## src/rtl/fp16_pkg.sv

```systemverilog
// Shared FP16 types, constants and helpers for the reduction datapath.
package fp16_pkg;

    typedef logic [15:0] fp16_t;

    localparam fp16_t FP16_QNAN    = 16'h7E00;
    localparam fp16_t FP16_POS_INF = 16'h7C00;
    localparam fp16_t FP16_ZERO    = 16'h0000;
    localparam int unsigned EXP_LEN  = 5;
    localparam int unsigned MANT_LEN = 10;

    typedef enum logic [1:0] {
        IDLE = 2'd0,
        ACC  = 2'd1,
        DONE = 2'd2
    } acc_state_t;

    function automatic logic is_nan(input fp16_t v);
        return (&v[14:MANT_LEN]) && (|v[MANT_LEN-1:0]);
    endfunction

endpackage

```

## src/rtl/float16_adder.sv

```systemverilog
// Combinational FP16 adder with round-to-nearest-even, gradual underflow and
// IEEE special-value handling; NaN results are always the canonical quiet NaN.
module float16_adder
    import fp16_pkg::*;
(
    input  logic [15:0] i_a,
    input  logic [15:0] i_b,
    output logic [15:0] o_sum
);

    logic        w_a_nan, w_b_nan, w_a_inf, w_b_inf;
    logic        w_swap, w_eff_sub, w_found, w_rnd;
    fp16_t       w_big, w_small;
    logic [5:0]  w_e_big, w_e_small, w_diff, w_e_n, w_e_f, w_lz, w_limit, w_shl;
    logic [4:0]  w_sh;
    logic [13:0] w_m_big, w_m_small, w_m_al, w_norm;
    logic [27:0] w_wide;
    logic [14:0] w_s15;
    logic [11:0] w_mr;
    logic [9:0]  w_mant;
    fp16_t       w_res;

    assign w_a_nan = is_nan(i_a);
    assign w_b_nan = is_nan(i_b);
    assign w_a_inf = (i_a[14:0] == FP16_POS_INF[14:0]);
    assign w_b_inf = (i_b[14:0] == FP16_POS_INF[14:0]);

    always_comb begin
        w_swap    = (i_b[14:0] > i_a[14:0]);
        w_big     = w_swap ? i_b : i_a;
        w_small   = w_swap ? i_a : i_b;
        w_e_big   = (w_big[14:MANT_LEN] == '0) ? 6'd1 : {1'b0, w_big[14:MANT_LEN]};
        w_e_small = (w_small[14:MANT_LEN] == '0) ? 6'd1 : {1'b0, w_small[14:MANT_LEN]};
        w_m_big   = {(w_big[14:MANT_LEN] != '0), w_big[MANT_LEN-1:0], 3'b000};
        w_m_small = {(w_small[14:MANT_LEN] != '0), w_small[MANT_LEN-1:0], 3'b000};
        w_diff    = w_e_big - w_e_small;
        w_sh      = (w_diff > 6'd16) ? 5'd16 : w_diff[4:0];

        // Align the smaller operand; everything shifted past the round bit
        // collapses into the sticky bit.
        w_wide    = {w_m_small, 14'b0} >> w_sh;
        w_m_al    = {w_wide[27:15], w_wide[14] | (|w_wide[13:0])};
        w_eff_sub = w_big[15] ^ w_small[15];
        w_s15     = w_eff_sub ? ({1'b0, w_m_big} - {1'b0, w_m_al})
                              : ({1'b0, w_m_big} + {1'b0, w_m_al});

        w_lz    = 6'd0;
        w_found = 1'b0;
        for (int i = 13; i >= 0; i--) begin
            if (!w_found && w_s15[i]) begin
                w_lz    = 6'(13 - i);
                w_found = 1'b1;
            end
        end
        w_limit = w_e_big - 6'd1;
        w_shl   = 6'd0;

        if (w_s15[14]) begin
            w_norm = {w_s15[14:2], w_s15[1] | w_s15[0]};
            w_e_n  = w_e_big + 6'd1;
        end else begin
            // Stop normalising at the minimum exponent so tiny results go subnormal.
            w_shl  = (w_lz > w_limit) ? w_limit : w_lz;
            w_norm = w_s15[13:0] << w_shl;
            w_e_n  = w_e_big - w_shl;
        end

        w_rnd = w_norm[2] & (w_norm[1] | w_norm[0] | w_norm[3]);
        w_mr  = {1'b0, w_norm[13:3]} + {11'b0, w_rnd};
        if (w_mr[11]) begin
            w_e_f  = w_e_n + 6'd1;
            w_mant = '0;
        end else begin
            w_e_f  = w_mr[10] ? w_e_n : 6'd0;
            w_mant = w_mr[9:0];
        end

        if (w_e_f >= 6'd31) begin
            w_res = {w_big[15], FP16_POS_INF[14:0]};
        end else begin
            w_res = {w_big[15], w_e_f[EXP_LEN-1:0], w_mant};
        end

        if (w_s15 == '0) begin
            w_res = {w_big[15] & w_small[15], FP16_ZERO[14:0]};
        end

        if (w_a_nan || w_b_nan || (w_a_inf && w_b_inf && (i_a[15] != i_b[15]))) begin
            o_sum = FP16_QNAN;
        end else if (w_a_inf) begin
            o_sum = i_a;
        end else if (w_b_inf) begin
            o_sum = i_b;
        end else begin
            o_sum = w_res;
        end
    end

endmodule

```

## src/rtl/float16_accumulator.sv

```systemverilog
// Streams FP16 operands into a registered accumulator through one adder and
// presents the sum and a saturating element count once per vector.
module float16_accumulator
    import fp16_pkg::*;
#(
    parameter int unsigned CNT_W     = 8,
    parameter int unsigned FLOAT_LEN = 16
) (
    input  logic                 clk,
    input  logic                 rst_n,
    input  logic                 in_valid,
    output logic                 in_ready,
    input  logic [FLOAT_LEN-1:0] in_data,
    input  logic                 in_last,
    output logic                 out_valid,
    input  logic                 out_ready,
    output logic [FLOAT_LEN-1:0] out_sum,
    output logic [CNT_W-1:0]     out_count,
    output logic                 out_nan
);

    acc_state_t       r_state, w_state_next;
    fp16_t            r_acc, w_acc_next;
    logic [CNT_W-1:0] r_cnt, w_cnt_next, w_cnt_inc;
    fp16_t            w_add_sum;
    logic             w_in_fire, w_out_fire;

    float16_adder u_adder (
        .i_a   (r_acc),
        .i_b   (in_data),
        .o_sum (w_add_sum)
    );

    assign in_ready   = (r_state != DONE);
    assign out_valid  = (r_state == DONE);
    assign out_sum    = r_acc;
    assign out_count  = r_cnt;
    assign out_nan    = is_nan(r_acc);
    assign w_in_fire  = in_valid && in_ready;
    assign w_out_fire = out_valid && out_ready;
    assign w_cnt_inc  = (&r_cnt) ? r_cnt : r_cnt + {{(CNT_W-1){1'b0}}, 1'b1};

    always_comb begin
        w_state_next = r_state;
        w_acc_next   = r_acc;
        w_cnt_next   = r_cnt;
        unique case (r_state)
            IDLE: begin
                // First element bypasses the adder so -0 and subnormals are kept exact.
                if (w_in_fire) begin
                    w_acc_next   = in_data;
                    w_cnt_next   = {{(CNT_W-1){1'b0}}, 1'b1};
                    w_state_next = in_last ? DONE : ACC;
                end
            end
            ACC: begin
                if (w_in_fire) begin
                    w_acc_next = w_add_sum;
                    w_cnt_next = w_cnt_inc;
                    if (in_last) begin
                        w_state_next = DONE;
                    end
                end
            end
            DONE: begin
                if (w_out_fire) begin
                    w_acc_next   = FP16_ZERO;
                    w_cnt_next   = '0;
                    w_state_next = IDLE;
                end
            end
            default: begin
                w_acc_next   = FP16_ZERO;
                w_cnt_next   = '0;
                w_state_next = IDLE;
            end
        endcase
    end

    always_ff @(posedge clk or negedge rst_n) begin
        if (!rst_n) begin
            r_state <= IDLE;
            r_acc   <= FP16_ZERO;
            r_cnt   <= '0;
        end else begin
            r_state <= w_state_next;
            r_acc   <= w_acc_next;
            r_cnt   <= w_cnt_next;
        end
    end

endmodule

```

## config.mk

```make
export PLATFORM = ihp-sg13g2
export DESIGN_NAME = float16_accumulator
export DESIGN_NICKNAME = d
export VERILOG_FILES = /design/src/rtl/fp16_pkg.sv /design/src/rtl/float16_adder.sv /design/src/rtl/float16_accumulator.sv
export SDC_FILE = /design/constraint.sdc
export NUM_CORES = 1
export LEC_CHECK = 0
export BUFFER_PORTS_ARGS = -buffer_cell sg13g2_buf_1
export CAP_MARGIN = 20
export CORE_ASPECT_RATIO = 2
export CORE_MARGIN = 35
export CORE_UTILIZATION = 43
export CTS_CLUSTER_DIAMETER = 100
export DETAILED_ROUTE_END_ITERATION = 10
export PLACE_DENSITY = 0.67
export REMOVE_ABC_BUFFERS = 1
export SETUP_SLACK_MARGIN = 0.3
export SLEW_MARGIN = 20
export SYNTH_ARGS = -nofsm -noshare
export SYNTH_HDL_FRONTEND = slang
export SYNTH_SLANG_ARGS = --single-unit
```

## constraint.sdc

```tcl
create_clock -name clk -period 10.6 [get_ports clk]
set_input_delay 1.06 -clock clk [delete_from_list [all_inputs] [get_ports clk]]
set_output_delay 1.06 -clock clk [all_outputs]
set_load 0.02 [all_outputs]
```

==> flow_summary.json, run 1 <==
{
  "path_clk_slew_ps": 30,
  "via_per_inst": 8.29,
  "synthesis.area_um2": 15000,
  "place_ws_ps": 1750,
  "drive_above_1_share_pct": 2.77,
  "clockRootBuffer": "buf_8",
  "wl_metal4_um": 10600,
  "critPathBufInv": 8,
  "r2r_setup_slack_ps": 2360,
  "cp_data_required_time_ps": 10610,
  "relSlewSlack_pct": 76.7,
  "finClkSkew_ps": 2.65,
  "critical-path-top-delay-family": "compound AO/OA/AOI/OAI gates",
  "drc": 0,
  "start_util_pct": 43.7,
  "die_height_um": 334,
  "outcome": "completed",
  "first_iter_violations": 1267,
  "cts_tree": "built",
  "synthFlopType": "dfrbpq_1",
  "wl_metal3_um": 14600,
  "synth_top_area_share_pct": 8.51,
  "ys_ff_latch": 26,
  "wl_um": 47400,
  "cp-end-kind": "register",
  "overflow": 0,
  "cts_sinks": 26,
  "drv_fanout": 0,
  "num_rows": 69,
  "antennaDiodeCount": 0,
  "worst-path-max-fanout": 8,
  "cts_resized": 0,
  "drtAntennaViolNets": 0,
  "period_share_pct": 84.5,
  "cts_hold_buf": 0,
  "final_common_cell": "buf_1",
  "cap_violations": 0,
  "syn_to_final_growth_pct": -1.54,
  "nets": 1392,
  "top_layer": "Metal5",
  "grt_usage_pct": 8.87,
  "routedWlPerCell_um": 34.5,
  "synth_cell_type_count": 40,
  "grt_max_degree": 9,
  "slew_violations": 0,
  "most-common-layout-cells": "buf_1 (141), o21ai_1 (129), a21oi_1 (126), nor2_1 (125), nand2_1 (119)",
  "synthCells": 1366,
  "drt-metal2-wl_um": 22100,
  "placed_area_um2": 14600,
  "core-area_um2": 34300,
  "critPathKind": "primary input to register",
  "ys_top_cells_by_area": "dfrbpq_1 (8.5%), o21ai_1 (7.8%), a21oi_1 (7.6%)",
  "io_pins": 48,
  "place_hpwl_um": 40600,
  "antenna_found_initial": 0,
  "setup_slack_ps": 1640,
  "insertion_delay_ps": 140,
  "vias": 11400,
  "cts_buffer_depth": 2,
  "slowest_delay_ps": 480,
  "fin_area_um2": 14700,
  "hold_violations": 0,
  "yosys_warnings": 1,
  "cts_setup_buffers": 0,
  "yosysSeqAreaShare_pct": 8.51,
  "grt_setup_unrepaired": "no",
  "die_w_um": 202,
  "grt_pass1_vias": 9595,
  "die-area_um2": 67400,
  "critPathSlowestCell": "a221oi_1",
  "yosysTopAreaCell": "dfrbpq_1",
  "taps": 0,
  "crit_arrival_ps": 8970,
  "final.setup.tns_ps": 0,
  "numCtsBuffers": 5,
  "fmax_mhz": 112,
  "finalSetupViolations": 0,
  "tightest_slew_ps": 583,
  "gp_congestion": 0.575,
  "cp-start-kind": "primary input",
  "drtPass1Iterations": 5,
  "min_period_ps": 8960,
  "htree_levels": 2,
  "hold_path_class": "register to register",
  "avgSynthCellArea_um2": 11.0,
  "grt_pass1_wl_um": 69600,
  "portBuffers": 47
}
## area by class of cell
class | instances | area, µm²
Fill cell | 2297 | 19600
Multi-Input combinational cell | 1147 | 12000
Sequential cell | 26 | 1270
Timing Repair Buffer | 141 | 1020
Inverter | 50 | 274
Clock buffer | 5 | 118
Clock inverter | 2 | 10.9
## cell families after synthesis
family | share of synthesized area [%]
xor+xnor | 5.43
flops | 8.51
mux | 6.37
simple gates | 39.2
buf+inv | 11.1
compound gates | 29.4
## final timing paths
check,start,endpoint,cells after the start
setup reg to reg,out_sum[12]$_DFFE_PN0P_,out_sum[2]$_DFFE_PN0P_,35
setup / recovery,in_data[13],out_sum[2]$_DFFE_PN0P_,37
hold reg to reg,out_count[5]$_DFFE_PN0P_,out_count[5]$_DFFE_PN0P_,2
min in group asynchronous,rst_n,out_count[5]$_DFFE_PN0P_,1
max in group asynchronous,rst_n,out_sum[3]$_DFFE_PN0P_,3
hold / removal,out_count[5]$_DFFE_PN0P_,out_count[5]$_DFFE_PN0P_,2
## state kept, by name, summed over array words and instances (netlist names)
| name | flops |
|---|---|
| out_sum | 16 |
| out_count | 8 |
| r_state | 2 |
## metal layers
layer | vias to the layer above | GRT usage, %
Metal3 | 1058 | 9.16
Metal4 | 22 | 3.49
Metal2 | 5312 | 25.0
Metal5 | - | 0
Metal1 | 4968 | -
## Yosys cell counts (19+ instances only)
cell and number:
nand3_1 52, nand4_1 36, inv_1 49, xnor2_1 40
buf_4 20, nor4_1 19, nand2b_1 52, dfrbpq_1 26
a21o_1 38, a221oi_1 71, and2_1 44, nor2_1 125
nor3_1 46, buf_1 69, or2_1 24, o21ai_1 129
mux2_1 40, buf_2 47, a21oi_1 126, a22oi_1 45
nand2_1 119
## worst min-delay path, stage by stage (launching register included)
cell	delay, ps
dfrbpq_1	180
a21oi_1	50
a21oi_1	30
## stage by stage
step           std cells  hold slack (ps)  util (%)
3_5_place_dp        1364              290      42.6
4_1_cts             1371              300      43.0
6_report            1371              299      43.0
5_1_grt             1371              330      43.0
2_1_floorplan       1223              296         -
3_3_place_gp        1364              284      42.6
Power of run 1 is not shown: default switching activity piles up to over one toggle a cycle in this logic, so the estimate is an artifact.
==> run 2: changes to the inputs <==
--- a/config.mk
+++ b/config.mk
@@ -5,6 +5,7 @@
 export SDC_FILE = /design/constraint.sdc
 export NUM_CORES = 1
 export LEC_CHECK = 0
+export ABC_AREA = 1
 export BUFFER_PORTS_ARGS = -buffer_cell sg13g2_buf_1
 export CAP_MARGIN = 20
 export CORE_ASPECT_RATIO = 2
@@ -12,7 +13,7 @@
 export CORE_UTILIZATION = 43
 export CTS_CLUSTER_DIAMETER = 100
 export DETAILED_ROUTE_END_ITERATION = 10
-export PLACE_DENSITY = 0.67
+export PLACE_DENSITY = 0.7
 export REMOVE_ABC_BUFFERS = 1
 export SETUP_SLACK_MARGIN = 0.3
 export SLEW_MARGIN = 20
==> constraint.sdc (replaced) <==
create_clock -name clk -period 7.3 [get_ports clk]
set_input_delay 0.73 -clock clk [delete_from_list [all_inputs] [get_ports clk]]
set_output_delay 0.73 -clock clk [all_outputs]
set_load 0.02 [all_outputs]
==> flow_summary.json, run 2 <==
{
  "worst-path-max-fanout": 8,
  "cap_violations": 0,
  "grt_max_degree": 9,
  "place_hpwl_um": 24100,
  "worst_hold_path.num_cells": 2,
  "synthFlopType": "dfrbpq_1",
  "wl_metal3_um": 9590,
  "hp-start": "out_count[3]$_DFFE_PN0P_",
  "cts_sinks": 26,
  "yosys_warnings": 1,
  "r2r-end": "out_sum[3]$_DFFE_PN0P_",
  "slew_violations": 0,
  "cp-start-kind": "primary input",
  "path_clk_slew_ps": 30,
  "htree_levels": 2,
  "io_pins": 48,
  "fmax_mhz": 133,
  "worstReg2RegStart": "out_sum[7]$_DFFE_PN0P_",
  "violations": "negative setup slack",
  "whs_endpoint": "out_count[3]$_DFFE_PN0P_",
  "cts_hold_buf": 0,
  "finClkSkew_ps": 1.42,
  "cp_data_required_time_ps": 7320,
  "start_util_pct": 44.4,
  "insertion_delay_ps": 140,
  "crit_arrival_ps": 7520,
  "die_w_um": 181,
  "synth.area.mux_share_pct": 0,
  "cpMostUsedCell": "nand2_2",
  "synth_cell_type_count": 36,
  "netlist_top_cells_count": "nand2_1 (177), nand3_1 (120), nand2_2 (119)",
  "die_height_um": 292,
  "grt_pass1_wl_um": 43700,
  "synth_top_area_share_pct": 12.3,
  "ys_top_cells_by_area": "nand2_2 (12%), nand2_1 (12%), dfrbpq_1 (12%)",
  "synthesis.area_um2": 10600,
  "syn_to_final_growth_pct": 19.1,
  "drt-metal2-wl_um": 15600,
  "first_iter_violations": 692,
  "hold_violations": 0,
  "drtPass1Iterations": 4,
  "wl_um": 30300,
  "min_period_ps": 7490,
  "cp-end-kind": "register",
  "drc": 0,
  "r2r_setup_slack_ps": 170,
  "numCtsBuffers": 5,
  "finalSetupViolations": 11,
  "clockRootBuffer": "buf_8",
  "cts_tree": "built",
  "largest_register_ffs": 16,
  "yosysTopAreaCell": "nand2_2",
  "avgSynthCellArea_um2": 10.4,
  "synth_compound_area_share_pct": 14.6,
  "grt_setup_unrepaired": "yes",
  "tightest_slew_ps": 362,
  "nets": 1278,
  "via_per_inst": 6.24,
  "rr_worst_depth": 89,
  "period_share_pct": 103,
  "yosysSeqAreaShare_pct": 12.1,
  "final_common_cell": "buf_1",
  "vias": 7841,
  "taps": 0,
  "grt_pass1_vias": 6581,
  "die-area_um2": 52700,
  "outcome": "complete, but fails checks",
  "routedWlPerCell_um": 24.1,
  "grt_usage_pct": 7.08,
  "synthCells": 1010,
  "critPathKind": "primary input to register",
  "most-common-layout-cells": "buf_1 (223), nand2_1 (156), nand2_2 (140), nand3_1 (120), inv_1 (98)",
  "synthSimpleGateAreaFrac_pct": 53.8,
  "slowest_delay_ps": 160,
  "wl_metal4_um": 5090,
  "portBuffers": 47,
  "synthXorXnorAreaFrac_pct": 4.54,
  "critPathSlowestCell": "xnor2_1",
  "drive_above_1_share_pct": 25.1,
  "overflow": 0,
  "hold_path_class": "register to register",
  "ys_ff_latch": 26,
  "gp_congestion": 0.527,
  "setup_slack_ps": -194,
  "num_rows": 57,
  "post-route-util_pct": 52.8,
  "fillerInstances": 1479,
  "synth_comb_area_leader": "simple AND/OR/NAND/NOR gates",
  "drv_fanout": 0,
  "drtAntennaViolNets": 0,
  "synth_most_common_cell": "nand2_1",
  "antenna_found_initial": 0,
  "antennaDiodeCount": 0,
  "cts_buffer_depth": 2,
  "place_ws_ps": -198,
  "core-area_um2": 23800,
  "relSlewSlack_pct": 85.6
}
run 2: changes by cell type in the layout (fill, tap and decap cells not counted), sizes merged, moves of 40 or more:
cell,before,now
a21oi,132,78
a221oi,71,3
and2,44,4
buf,146,285
inv,52,130
mux2,40,0
nand2,121,296
nand3,52,120
o21ai,129,55
run 2: layout make-up:
cell class	instances	area (µm²)	share of cell area [%]
timing repair buffer	280	2480	19.7
sequential	26	1270	10.1
multi-input combinational	816	7860	62.5
clock buffer	5	118	0.939
clock inverter	2	10.9	0.0866
inverter	128	826	6.57
run 2: metrics by stage:
step                instance area [µm²]  TNS [ps]  cells  hold slack (ps)
floorplan                          9780      -953    970              309
global placement                  10900      -222   1114              288
detailed placement                10900     -1750   1114              293
CTS                               11600         0   1189              303
global route                      12600     -7680   1257              331
finish                            12600     -1090   1257              304
run 2: how the worst max path moves through the flow:
stage	start	endpoint	slack, ps	depth (start not counted)
floorplan	in_data[14]	out_sum[9]$_DFFE_PN0P_	-100	71
global placement	in_data[12]	out_sum[1]$_DFFE_PN0P_	-50	74
detailed placement	in_data[1]	out_sum[6]$_DFFE_PN0P_	-200	80
CTS	in_data[9]	out_sum[1]$_DFFE_PN0P_	310	79
global route	in_data[2]	out_sum[3]$_DFFE_PN0P_	-600	91
finish	in_data[2]	out_sum[3]$_DFFE_PN0P_	-190	93
run 2: kinds of logic after synthesis:
group,after synthesis
XOR/XNOR,33
buffers and inverters,168
AO/OA/AOI/OAI,155
flip-flops,26
AND/OR/NAND/NOR,628
run 2: per-layer routing:
layer	global-route usage [%]	share of wire, %	vias to the layer above
Metal2	20.3	51	3527
Metal5	0	0	-
Metal4	1.95	17	0
Metal1	-	-	3793
Metal3	7.73	32	521
run 2: critical path: cells and delay by family:
family / cells / cell delay (ps)
AND/OR/NAND/NOR: 56 / 3770
XOR/XNOR: 3 / 360
buffers and inverters: 28 / 2110
AO/OA/AOI/OAI: 6 / 540
run 2: timing repair:
action | in CTS | in global routing
setup buffers | 68 | 68
pin swaps | 27 | 82
cloned | 0 | 0
endpoints found under the setup margin | 15 | 15
hold endpoints to repair | 0 | 0
gates resized for setup | 24 | 83
Power of run 2 is left out for the same reason.
